$ cat src/rtl/serial_tx_pkg.sv
// Shared types for the two-requester serial transmit arbiter.
// State literals carry an ST_ prefix so they never collide with the GAP parameter.
package serial_tx_pkg;

  localparam int NUM_REQ = 2;

  typedef enum logic [1:0] {ST_IDLE, ST_SHIFT, ST_GAP} state_t;

  typedef logic [$clog2(NUM_REQ)-1:0] req_id_t;

endpackage

$ cat src/rtl/piso_shift_reg.sv
// Parallel-in / serial-out shift register, LSB first, zero-filled from the top.
module piso_shift_reg #(
  parameter int WIDTH = 4
) (
  input  logic             clk,
  input  logic             rst_n,
  input  logic             load,
  input  logic             shift,
  input  logic [WIDTH-1:0] din,
  output logic             sout
);

  logic [WIDTH-1:0] shreg;

  // load wins over shift so a new word is never corrupted on its capture edge
  always_ff @(posedge clk or negedge rst_n) begin
    if (!rst_n) begin
      shreg <= '0;
    end else if (load) begin
      shreg <= din;
    end else if (shift) begin
      shreg <= {1'b0, shreg[WIDTH-1:1]};
    end
  end

  assign sout = shreg[0];

endmodule

$ cat src/rtl/serial_tx_arbiter.sv
// Round-robin scheduler of two valid/ready word sources onto one serializer,
// with a programmable idle gap after every frame.
module serial_tx_arbiter
  import serial_tx_pkg::*;
#(
  parameter int WIDTH = 4,
  parameter int GAP   = 1
) (
  input  logic             clk,
  input  logic             rst_n,
  input  logic             req0_valid,
  input  logic [WIDTH-1:0] req0_data,
  output logic             req0_ready,
  input  logic             req1_valid,
  input  logic [WIDTH-1:0] req1_data,
  output logic             req1_ready,
  output logic             sout,
  output logic             sout_valid,
  output logic             grant_id,
  output logic             frame_done,
  output logic             busy
);

  localparam int BCW = $clog2(WIDTH);
  localparam int GCW = (GAP > 0) ? $clog2(GAP + 1) : 1;
  localparam logic [BCW-1:0] BIT_LAST = BCW'(WIDTH - 1);
  localparam logic [GCW-1:0] GAP_LAST = GCW'((GAP > 0) ? GAP - 1 : 0);

  state_t         state, state_nx;
  logic [BCW-1:0] bit_cnt, bit_cnt_nx;
  logic [GCW-1:0] gap_cnt, gap_cnt_nx;
  req_id_t        last_grant, grant_q, sel;
  logic           accept, load, shift, sr_out;
  logic [WIDTH-1:0] win_data;

  always_comb begin
    sel = 1'b0;
    if (req0_valid && req1_valid) begin
      sel = ~last_grant;
    end else if (req1_valid) begin
      sel = 1'b1;
    end
  end

  // ready is gated by rst_n so nothing is offered while reset is held
  assign req0_ready = rst_n && (state == ST_IDLE) && req0_valid && (sel == 1'b0);
  assign req1_ready = rst_n && (state == ST_IDLE) && req1_valid && (sel == 1'b1);
  assign accept     = req0_ready | req1_ready;
  assign win_data   = sel ? req1_data : req0_data;

  always_ff @(posedge clk or negedge rst_n) begin
    if (!rst_n) begin
      state      <= ST_IDLE;
      bit_cnt    <= '0;
      gap_cnt    <= '0;
      last_grant <= 1'b1;
      grant_q    <= 1'b0;
    end else begin
      state   <= state_nx;
      bit_cnt <= bit_cnt_nx;
      gap_cnt <= gap_cnt_nx;
      if (accept) begin
        last_grant <= sel;
        grant_q    <= sel;
      end
    end
  end

  always_comb begin
    state_nx   = state;
    bit_cnt_nx = bit_cnt;
    gap_cnt_nx = gap_cnt;
    load       = 1'b0;
    shift      = 1'b0;
    sout       = 1'b0;
    sout_valid = 1'b0;
    frame_done = 1'b0;
    busy       = (state != ST_IDLE);
    case (state)
      ST_IDLE: begin
        if (accept) begin
          load       = 1'b1;
          bit_cnt_nx = '0;
          state_nx   = ST_SHIFT;
        end
      end
      ST_SHIFT: begin
        shift      = 1'b1;
        sout       = sr_out;
        sout_valid = 1'b1;
        frame_done = (bit_cnt == BIT_LAST);
        if (bit_cnt == BIT_LAST) begin
          bit_cnt_nx = '0;
          gap_cnt_nx = '0;
          state_nx   = (GAP > 0) ? ST_GAP : ST_IDLE;
        end else begin
          bit_cnt_nx = bit_cnt + BCW'(1);
        end
      end
      ST_GAP: begin
        if (gap_cnt == GAP_LAST) begin
          gap_cnt_nx = '0;
          state_nx   = ST_IDLE;
        end else begin
          gap_cnt_nx = gap_cnt + GCW'(1);
        end
      end
      default: state_nx = ST_IDLE;
    endcase
  end

  assign grant_id = grant_q;

  piso_shift_reg #(.WIDTH(WIDTH)) u_piso (
    .clk   (clk),
    .rst_n (rst_n),
    .load  (load),
    .shift (shift),
    .din   (win_data),
    .sout  (sr_out)
  );

endmodule

$ cat config.mk
export PLATFORM = ihp-sg13g2
export DESIGN_NAME = serial_tx_arbiter
export DESIGN_NICKNAME = d
export VERILOG_FILES = /design/src/rtl/serial_tx_pkg.sv /design/src/rtl/piso_shift_reg.sv /design/src/rtl/serial_tx_arbiter.sv
export SDC_FILE = /design/constraint.sdc
export NUM_CORES = 1
export LEC_CHECK = 0
export ABC_AREA = 0
export BUFFER_PORTS_ARGS = -buffer_cell sg13g2_buf_2
export CORE_AREA = 18 18 81 84
export CTS_CLUSTER_DIAMETER = 30
export CTS_CLUSTER_SIZE = 7
export DETAILED_ROUTE_END_ITERATION = 16
export DIE_AREA = 0 0 99 102
export GPL_TIMING_DRIVEN = 0
export PLACE_DENSITY = 0.54
export REMOVE_ABC_BUFFERS = 1
export SLEW_MARGIN = 20
export SYNTH_ARGS = -nofsm -noshare
export SYNTH_HDL_FRONTEND = slang
export SYNTH_SLANG_ARGS = --single-unit
export TNS_END_PERCENT = 20
$ cat constraint.sdc
create_clock -name clk -period 1.2 [get_ports clk]
set_input_delay 0.24 -clock clk [delete_from_list [all_inputs] [get_ports clk]]
set_output_delay 0.24 -clock clk [all_outputs]
set_load 0.02 [all_outputs]
==> results.py, run 1 <==
metrics = {
    "synthesis": {
        "synth-seq-cells": 10,
        "synth.avg_cell_area_um2": 17.2,
        "synth_area_um2": 978,
        "synthCells": 57,
        "yosysWarnings": 1,
        "synth_cell_type_count": 22,
        "seq_area_frac_synth_pct": 50.1,
    },
    "cts": {
        "cts-root-buf": "buf_2",
        "htree_levels": 1,
        "tritoncts": "done",
        "clkTransAtPathRegs_ps": 60,
        "clockBufferDepth": 2,
        "clk_latency_ps": 160,
        "cts_buffers": 3,
        "cts_hold_buf": 0,
        "cts.sinks": 10,
    },
    "timing": {
        "relSlewSlack_pct": 93.8,
        "timing.final.crit_share_pct": 93.5,
        "finalWorstSetupSlack_ps": 78.0,
        "min_period_ps": 1120,
        "finalSetupTns_ps": 0,
        "finalSetupViolCount": 0,
        "drv_fanout": 0,
        "rsz0062_at_grt": "no",
        "clock.fmax_mhz": 891,
        "fin_skew_ps": 0.888,
        "tightest_slew_ps": 156,
        "slew_viol_final": 0,
        "hold_violations": 0,
    },
    "hold_path": {
        "hp-start": "req0_data[3]",
        "min_to": "u_piso.shreg[3]$_DFFE_PN0P_",
        "min_path_type": "primary input to flop",
        "min_path_cells": 3,
    },
    "worst_setup_path": {
        "reg2reg_depth": 6,
        "cpPeakStageDelay_ps": 190,
        "endpoint_kind": "primary output",
        "r2r_start": "state[0]$_DFFE_PN0P_",
        "cp.arrival_ps": 880,
        "cp_slowest_cell": "dfrbpq_1",
        "critical_path_peak_fanout": 8,
        "path_cells": "nand2b_2 -> inv_2 -> buf_4 -> and3_1 -> buf_2",
        "timing.rr.end": "u_piso.shreg[2]$_DFFE_PN0P_",
        "startpoint_type": "flop",
        "ff2ff_setup_slack_ps": 190,
        "worstSetupPathType": "flop to primary output",
        "required_ps": 960,
    },
    "grt": {
        "grt_pass1_wl_um": 2940,
        "grt_max_degree": 9,
        "grtUsagemetal2_pct": 6.25,
        "grt_overflow": 0,
        "metal4_usage_pct": 0,
        "top_usage_layer": "Metal2",
        "antenna_found_initial": 0,
        "grtUsagemetal3_pct": 4.83,
        "grt_util_all_layers_pct": 2.74,
        "grt_pass1_vias": 498,
    },
    "cells_and_area": {
        "fin_util_pct": 30.0,
        "insertedDiodeCount": 0,
        "area_growth_pct": 23.0,
        "nets": 97,
        "drive_gt1_share_pct": 34.9,
    },
    "floorplanning": {
        "core_um2": 4010,
        "die_area_um2": 10100,
        "fp.dieH_um": 102,
        "row_count": 17,
        "initial_core_util_pct": 24.4,
        "taps": 0,
        "die-width_um": 99,
        "ios": 19,
    },
    "route": {
        "wl_metal3_um": 911,
        "drt_iter0_markers": 30,
        "drt-total-wl_um": 1940,
        "ant_nets": 0,
        "drc": 0,
        "wl_metal2_um": 1030,
        "vias": 455,
        "wl_metal4_um": 0,
        "viasPerCell": 5.48,
        "wl_per_cell_um": 23.3,
        "drtPass1Iterations": 4,
    },
    "power": {
        "ir_drop_mv": 4.58,
        "powerDensity_nw_per_um2": 1150,
        "power_leakage_nw": 178,
    },
    "placed_design": {
        "post-place-ws_ps": -264,
        "hpwl_um": 1500,
        "gp_congestion": 0.501,
        "io_buffers": 18,
    },
    "status": {
        "status": "finished, final reports clean",
    },
    "flow_run": {
        "cap_violations": 0,
    },
}
==> state kept, by name, indices dropped and copies added, names as in the netlist <==
register	flops
state	2
bit_cnt	2
grant_id	1
u_piso.shreg	4
last_grant	1
==> worst max-delay path by stage <==
stage	endpoint	startpoint	slack [ps]
final	frame_done	state[1]$_DFFE_PN0P_	80
after floorplan	u_piso.shreg[0]$_DFFE_PN0P_	state[0]$_DFFE_PN0P_	330
after global placement	u_piso.shreg[0]$_DFFE_PN0P_	rst_n	60
after global routing	frame_done	state[1]$_DFFE_PN0P_	9
after CTS	frame_done	state[1]$_DFFE_PN0P_	20
after detailed placement	u_piso.shreg[2]$_DFFE_PN0P_	rst_n	-260
==> per-layer routing <==
metal	up-vias	part of all wire (%)
Metal3	0	47
Metal2	199	53
Metal4	0	0
Metal5	-	0
Metal1	256	-
==> kinds of logic after synthesis <==
group	synth area share (%)
compound gates	15.8
flops	50.1
mux	5.57
buf+inv	5.01
simple gates	23.6
==> through the flow <==
| step | cell area, um^2 | hold WS, ps | total power [mW] | cells |
|---|---|---|---|---|
| global placement | 1120 | 287 | 1.20 | 74 |
| detailed placement | 1150 | 291 | 1.23 | 78 |
| global route | 1200 | 308 | 1.47 | 83 |
| finish | 1200 | 294 | 1.38 | 83 |
| CTS | 1180 | 298 | 1.37 | 80 |
| floorplan | 954 | 272 | 1.06 | 56 |
==> placed cells by master, fill, tap and decap left out <==
| cell type | Yosys | final |
|---|---|---|
| dfrbpq_1 | 10 | 10 |
| nand2b_2 | 1 | 1 |
| nor2_2 | 1 | 1 |
| a21o_1 | 5 | 5 |
| a21oi_1 | 5 | 5 |
| nor2_1 | 4 | 4 |
| nand2_1 | 7 | 7 |
| mux2_1 | 3 | 3 |
| buf_2 | 0 | 21 |
| and2_1 | 1 | 1 |
| buf_4 | 0 | 2 |
| or2_2 | 1 | 1 |
| and4_1 | 1 | 1 |
| nand3_1 | 1 | 1 |
| buf_1 | 0 | 4 |
| nor2b_1 | 1 | 1 |
| nand3b_1 | 1 | 1 |
| nand2b_1 | 1 | 1 |
| or2_1 | 1 | 1 |
| inv_1 | 2 | 2 |
| nor3_2 | 1 | 1 |
| inv_2 | 2 | 2 |
| o21ai_1 | 5 | 5 |
| and3_1 | 2 | 2 |
==> power breakdown <==
| part | internal [mW] | switching, mW | total [mW] |
|---|---|---|---|
| registers | 0.661 | 0.0681 | 0.729 |
| clock network | 0.0498 | 0.0684 | 0.118 |
| logic | 0.254 | 0.278 | 0.532 |
| total | 0.965 | 0.414 | 1.38 |
==> critical path: cells and delay by family (launching register included) <==
family / cells / cell delay (ps)
flip-flops: 1 / 190
buffers and inverters: 3 / 280
AND/OR/NAND/NOR: 2 / 260
==> synthesized netlist by cell type (all sizes together) <==
cell     n  area [um^2]
and2     1         9.07
inv      4         25.4
nand3    1         9.07
dfrbpq  10          490
nor2     5         39.9
and4     1         14.5
nor3     1         16.3
o21ai    5         45.4
nand2    7         50.8
mux2     3         54.4
nand2b   2         23.6
or2      2         20.0
buf      1         23.6
nor2b    1         9.07
a21o     5         63.5
nand3b   1         12.7
and3     2         25.4
a21oi    5         45.4
==> area by class of cell <==
type                            instances  area, um^2
Clock buffer                            3        27.2
Fill cell                             287        2810
Inverter                                4        25.4
Multi-Input combinational cell         42         439
Sequential cell                        10         490
Timing Repair Buffer                   24         221
==> timing repair <==
action	4_1_cts	5_1_grt
endpoints found under the setup margin	8	2
gates resized for setup	4	0
setup buffers	0	3
No activity file was read; power rests on OpenSTA's default activity.
==> run 2: changes to the inputs <==
--- a/config.mk
+++ b/config.mk
@@ -5,7 +5,7 @@
 export SDC_FILE = /design/constraint.sdc
 export NUM_CORES = 1
 export LEC_CHECK = 0
-export ABC_AREA = 0
+export ABC_AREA = 1
 export BUFFER_PORTS_ARGS = -buffer_cell sg13g2_buf_2
 export CORE_AREA = 18 18 81 84
 export CTS_CLUSTER_DIAMETER = 30
==> run 2 against run 1 <==
Core utilization is 1.4 points higher. Via count is 9.7% higher. Worst setup slack better by 24 ps. Non-clock buffer count stayed put. Combinational power is 3% lower.
==> results.py, run 2 <==
metrics = {
    "worst_setup_path": {
        "cpPeakStageDelay_ps": 200,
        "endpoint_kind": "primary output",
        "timing.rr.end": "bit_cnt[0]$_DFFE_PN0P_",
        "r2r_start": "state[1]$_DFFE_PN0P_",
        "required_ps": 960,
        "cp_slowest_cell": "dfrbpq_1",
        "startpoint_type": "flop",
        "worstSetupPathType": "flop to primary output",
        "ff2ff_setup_slack_ps": 250,
        "cpLargestDelayFamily": "buffers and inverters",
        "cp.arrival_ps": 860,
        "path_cells": "inv_1 -> nor2_2 -> inv_2 -> buf_4 -> a21oi_2 -> nor2_1 -> buf_2",
        "reg2reg_depth": 7,
        "critical_path_peak_fanout": 8,
        "worst-path-buf-inv": 4,
    },
    "route": {
        "drtPass1Iterations": 4,
        "vias": 499,
        "drc": 0,
        "ant_nets": 0,
        "drt-total-wl_um": 1920,
        "drt_iter0_markers": 23,
        "wl_per_cell_um": 19.8,
        "viasPerCell": 5.14,
    },
    "floorplanning": {
        "fp.dieH_um": 102,
        "ios": 19,
        "die-width_um": 99,
        "core_um2": 4010,
        "initial_core_util_pct": 25.0,
        "row_count": 17,
        "die_area_um2": 10100,
        "taps": 0,
    },
    "synthesis": {
        "synth_top_flop_cell": "dfrbpq_1",
        "yosysWarnings": 1,
        "synth_top_area_share_pct": 48.8,
        "synth_comb_area_leader": "simple AND/OR/NAND/NOR gates",
        "synth-seq-cells": 10,
        "yosysTopAreaCell": "dfrbpq_1",
        "post-synth-top-count-cell": "nand2_1",
        "synth.avg_cell_area_um2": 14.3,
        "synth_cell_type_count": 18,
        "synthMuxAreaShare_pct": 0,
        "yosys.area_share.simple_pct": 37.8,
        "synth-compound-area-share_pct": 8.14,
        "synth_area_leaders": "dfrbpq_1, nand2_1, a21oi_1, nand3_1, nand2_2",
        "synth_area_um2": 1000,
        "seq_area_frac_synth_pct": 48.8,
        "yosys-top-cells-count": "nand2_1, dfrbpq_1, inv_1, a21oi_1, nand3_1",
        "synth-xor-area-share_pct": 0,
        "synthCells": 70,
    },
    "placed_design": {
        "place_area_um2": 1180,
        "io_buffers": 18,
        "gp_congestion": 0.436,
        "hpwl_um": 1550,
    },
    "timing": {
        "hold_violations": 0,
        "relSlewSlack_pct": 93.9,
        "timing.final.crit_share_pct": 91.5,
        "slew_viol_final": 0,
        "clock.fmax_mhz": 910,
        "finalSetupTns_ps": 0,
        "finalSetupViolCount": 0,
        "min_period_ps": 1100,
        "fin_skew_ps": 12.3,
        "drv_fanout": 0,
        "rsz0062_at_grt": "no",
        "tightest_slew_ps": 153,
    },
    "power": {
        "ir_drop_mv": 4.98,
        "power_leakage_nw": 174,
        "powerDensity_nw_per_um2": 1080,
    },
    "hold_path": {
        "min_path_type": "primary input to async pin",
    },
    "cells_and_area": {
        "top_regs": "u_piso.shreg: 4 flops, bit_cnt: 2 flops, state: 2 flops",
        "largest_register_ffs": 4,
        "insertedDiodeCount": 0,
        "nets": 111,
        "regArea_um2": 490,
        "layout_common_cells": "nand2_1, buf_2, dfrbpq_1, inv_1",
        "multi_input_area_um2": 461,
        "drive_gt1_share_pct": 35.1,
        "fillCellCount": 287,
        "fin_area_um2": 1260,
        "top_register": "u_piso.shreg",
        "area_growth_pct": 25.7,
    },
    "cts": {
        "cts-root-buf": "buf_2",
        "clkTransAtPathRegs_ps": 70,
        "htree_levels": 1,
        "cts.sinks": 10,
        "tritoncts": "done",
        "clockBufferDepth": 2,
        "clk_latency_ps": 170,
        "cts_buffers": 3,
    },
    "grt": {
        "grt_util_all_layers_pct": 2.78,
        "grt_overflow": 0,
        "antenna_found_initial": 0,
        "grt_pass1_vias": 513,
        "grt_max_degree": 9,
        "grt_pass1_wl_um": 3120,
    },
    "flow_run": {
        "cap_violations": 0,
    },
    "status": {
        "status": "finished, final reports clean",
    },
}
-- run 2: worst max path at each step --
stage / from / endpoint / slack, ps / cells after the start
4_1_cts: state[0]$_DFFE_PN0P_ / frame_done / -70 / 7
2_1_floorplan: state[0]$_DFFE_PN0P_ / frame_done / 290 / 5
6_report: state[0]$_DFFE_PN0P_ / frame_done / 100 / 7
5_1_grt: state[0]$_DFFE_PN0P_ / frame_done / 8 / 7
3_3_place_gp: rst_n / req0_ready / 20 / 6
3_5_place_dp: rst_n / req0_ready / -170 / 7
-- run 2: layout make-up --
class                           instances  share of cell area [%]
Clock buffer                            3                    2.16
Inverter                                8                    4.17
Multi-Input combinational cell         52                    36.5
Sequential cell                        10                    38.8
Timing Repair Buffer                   24                    18.3
-- run 2: per-layer routing --
layer	global-route usage, %	routed length [um]
Metal5	0	0
Metal4	0	0
Metal3	4.35	805
Metal2	7.05	1120
-- run 2: worst reg2reg max path, delay by kind of cell, from the launching register on --
family / cells / stage delay, ps
DFF: 1 / 210
and+or+nand+nor: 6 / 490
buffers and inverters: 1 / 150
-- run 2: cell families after synthesis --
logic type,after synthesis
and+or+nand+nor,44
DFF,10
AOI/OAI and AO/OA,8
buffers and inverters,8
-- run 2: metrics by stage --
stage	hold slack (ps)	power [mW]	utilization [%]	setup WS, ps	cells
after floorplan	263	1.06	-	293	70
after global placement	278	1.21	29.1	15.3	88
after detailed placement	279	1.23	29.5	-172	90
after CTS	277	1.35	30.7	-70.9	94
after global routing	265	1.46	31.4	8.14	97
final	279	1.37	31.4	102	97
-- run 2: where the power goes --
| part | switching [mW] | internal (mW) | total, mW |
|---|---|---|---|
| registers | 0.0562 | 0.670 | 0.726 |
| logic | 0.282 | 0.235 | 0.517 |
| clock network | 0.0716 | 0.0499 | 0.122 |
-- run 2: repair_timing --
| action | CTS | global route |
|---|---|---|
| setup buffers | 1 | 3 |
| resized for setup | 3 | 2 |
| hold buffers | 0 | 0 |
| pin swaps | 2 | 2 |
| setup endpoints to repair | 3 | 3 |
==> run 3: changes to the inputs <==
--- a/config.mk
+++ b/config.mk
@@ -13,7 +13,6 @@
 export DETAILED_ROUTE_END_ITERATION = 16
 export DIE_AREA = 0 0 99 102
 export GPL_TIMING_DRIVEN = 0
-export PLACE_DENSITY = 0.54
 export REMOVE_ABC_BUFFERS = 1
 export SLEW_MARGIN = 20
 export SYNTH_ARGS = -nofsm -noshare
==> constraint.sdc (replaced) <==
create_clock -name clk -period 1.2 [get_ports clk]
set_input_delay 0.12 -clock clk [delete_from_list [all_inputs] [get_ports clk]]
set_output_delay 0.12 -clock clk [all_outputs]
set_load 0.02 [all_outputs]
==> run 3 against run 2 <==
Total power decreased by 2.3%. Hold slack worse by 120 ps. Count of clock-buffer cells in the layout unchanged. Core utilization fell by 1.1 points. Clock power down 4%. Fmax grew 0.43%. Critical path depth did not move. Critical endpoint is now req0_ready. Final cell count fell by 3.1%. Via count is 7.8% lower.
==> results.py, run 3 (same netlist as run 2, synthesis figures left out) <==
metrics = {
    "cells_and_area": {
        "top_register": "u_piso.shreg",
        "insertedDiodeCount": 0,
        "nets": 108,
        "fillCellCount": 293,
        "drive_gt1_share_pct": 34.0,
        "largest_register_ffs": 4,
        "layoutNonFillerInstCount": 94,
        "top_regs": "u_piso.shreg: 4 flops, bit_cnt: 2 flops, state: 2 flops",
        "area_growth_pct": 21.2,
        "layout_common_cells": "nand2_1, buf_2, dfrbpq_1, inv_1",
    },
    "power": {
        "power_leakage_nw": 176,
        "ir_drop_mv": 6.71,
        "powerDensity_nw_per_um2": 1100,
    },
    "worst_setup_path": {
        "path_cells": "buf_2 -> buf_1 -> inv_4 -> nor3_2 -> nand2_2 -> nor2_1 -> buf_2",
        "ff2ff_setup_slack_ps": 320,
        "timing.rr.end": "bit_cnt[1]$_DFFE_PN0P_",
        "cp.arrival_ps": 970,
        "endpoint_kind": "primary output",
        "worstSetupPathType": "primary input to primary output",
        "reg2reg_depth": 6,
        "cpMostUsedCell": "buf_2",
        "required_ps": 1080,
        "startpoint_type": "primary input",
        "cpPeakStageDelay_ps": 240,
        "critical_path_peak_fanout": 8,
        "cp_slowest_cell": "buf_1",
        "r2r_start": "state[1]$_DFFE_PN0P_",
    },
    "timing": {
        "relSlewSlack_pct": 89.7,
        "hold_violations": 0,
        "timing.final.crit_share_pct": 91.1,
        "min_period_ps": 1090,
        "finalSetupTns_ps": 0,
        "whs_ps": 158,
        "slew_viol_final": 0,
        "drv_fanout": 0,
        "finalSetupViolCount": 0,
        "clock.fmax_mhz": 914,
        "fin_skew_ps": 1.69,
        "tightest_slew_ps": 258,
        "rsz0062_at_grt": "no",
    },
    "cts": {
        "tritoncts": "done",
        "cts_buffers": 3,
        "post_cts_resized": 0,
        "clkTransAtPathRegs_ps": 60,
        "clk_latency_ps": 160,
        "cts-root-buf": "buf_2",
        "cts.sinks": 10,
        "clockBufferDepth": 2,
        "htree_levels": 1,
    },
    "grt": {
        "grt_pass1_vias": 495,
        "grt_util_all_layers_pct": 2.70,
        "grt_pass1_wl_um": 2890,
        "antenna_found_initial": 0,
        "grt_overflow": 0,
        "grt_max_degree": 9,
    },
    "floorplanning": {
        "taps": 0,
        "core_um2": 4010,
        "initial_core_util_pct": 25.0,
        "row_count": 17,
        "ios": 19,
        "die_area_um2": 10100,
        "fp.dieH_um": 102,
        "die-width_um": 99,
    },
    "route": {
        "vias": 460,
        "ant_nets": 0,
        "drt_iter0_markers": 9,
        "wl_per_cell_um": 19.6,
        "drtPass1Iterations": 2,
        "drc": 0,
        "drt-total-wl_um": 1850,
        "viasPerCell": 4.89,
    },
    "flow_run": {
        "cap_violations": 0,
    },
    "status": {
        "status": "finished, final reports clean",
    },
    "placed_design": {
        "io_buffers": 18,
        "hpwl_um": 1490,
        "placed_cells": 90,
        "gp_congestion": 0.451,
    },
    "hold_path": {
        "min_path_type": "primary input to async pin",
    },
}
run 3: metrics by stage:
stage          util [%]  power [mW]  worst slack, ps  instance area (um^2)
6_report           30.3        1.33              106                  1220
3_5_place_dp       29.5        1.22             11.7                  1180
2_1_floorplan         -        1.06              413                  1000
3_3_place_gp       29.1        1.20              225                  1170
5_1_grt            30.3        1.42             1.17                  1220
4_1_cts            30.1        1.34             50.8                  1210
run 3: per-layer routing:
layer | vias up | track usage, % | wire, um
Metal5 | - | 0 | 0
Metal4 | 0 | 0 | 6
Metal1 | 279 | - | -
Metal3 | 2 | 4.20 | 706
Metal2 | 179 | 6.86 | 1130
run 3: worst max-delay path: cells and delay by family:
kind	cells	cell delay [ps]
simple gates	3	360
buf+inv	4	490
run 3: where the power goes:
| group | internal (mW) | total, mW | switching (mW) |
|---|---|---|---|
| sequential | 0.671 | 0.728 | 0.0575 |
| clock | 0.0497 | 0.117 | 0.0667 |
| combinational | 0.212 | 0.488 | 0.276 |
| total | 0.932 | 1.33 | 0.401 |
run 3: repair_timing:
item                                    CTS  global route
endpoints found under the setup margin    0             1
hold buffers                              0             0
setup buffers                             0             1
run 3: worst max path at each step:
stage | start | endpoint
6_report | rst_n | req0_ready
5_1_grt | rst_n | req0_ready
4_1_cts | state[0]$_DFFE_PN0P_ | frame_done
3_5_place_dp | rst_n | bit_cnt[1]$_DFFE_PN0P_
3_3_place_gp | rst_n | u_piso.shreg[1]$_DFFE_PN0P_
2_1_floorplan | state[0]$_DFFE_PN0P_ | frame_done
run 3: area by class of cell:
type / instances / area (um^2) / share of cell area (%)
flip-flops and latches: 10 / 490 / 40.3
multi-input cells: 52 / 461 / 37.9
repair buffers: 21 / 185 / 15.2
inverters: 8 / 52.6 / 4.33
clock buffers: 3 / 27.2 / 2.24
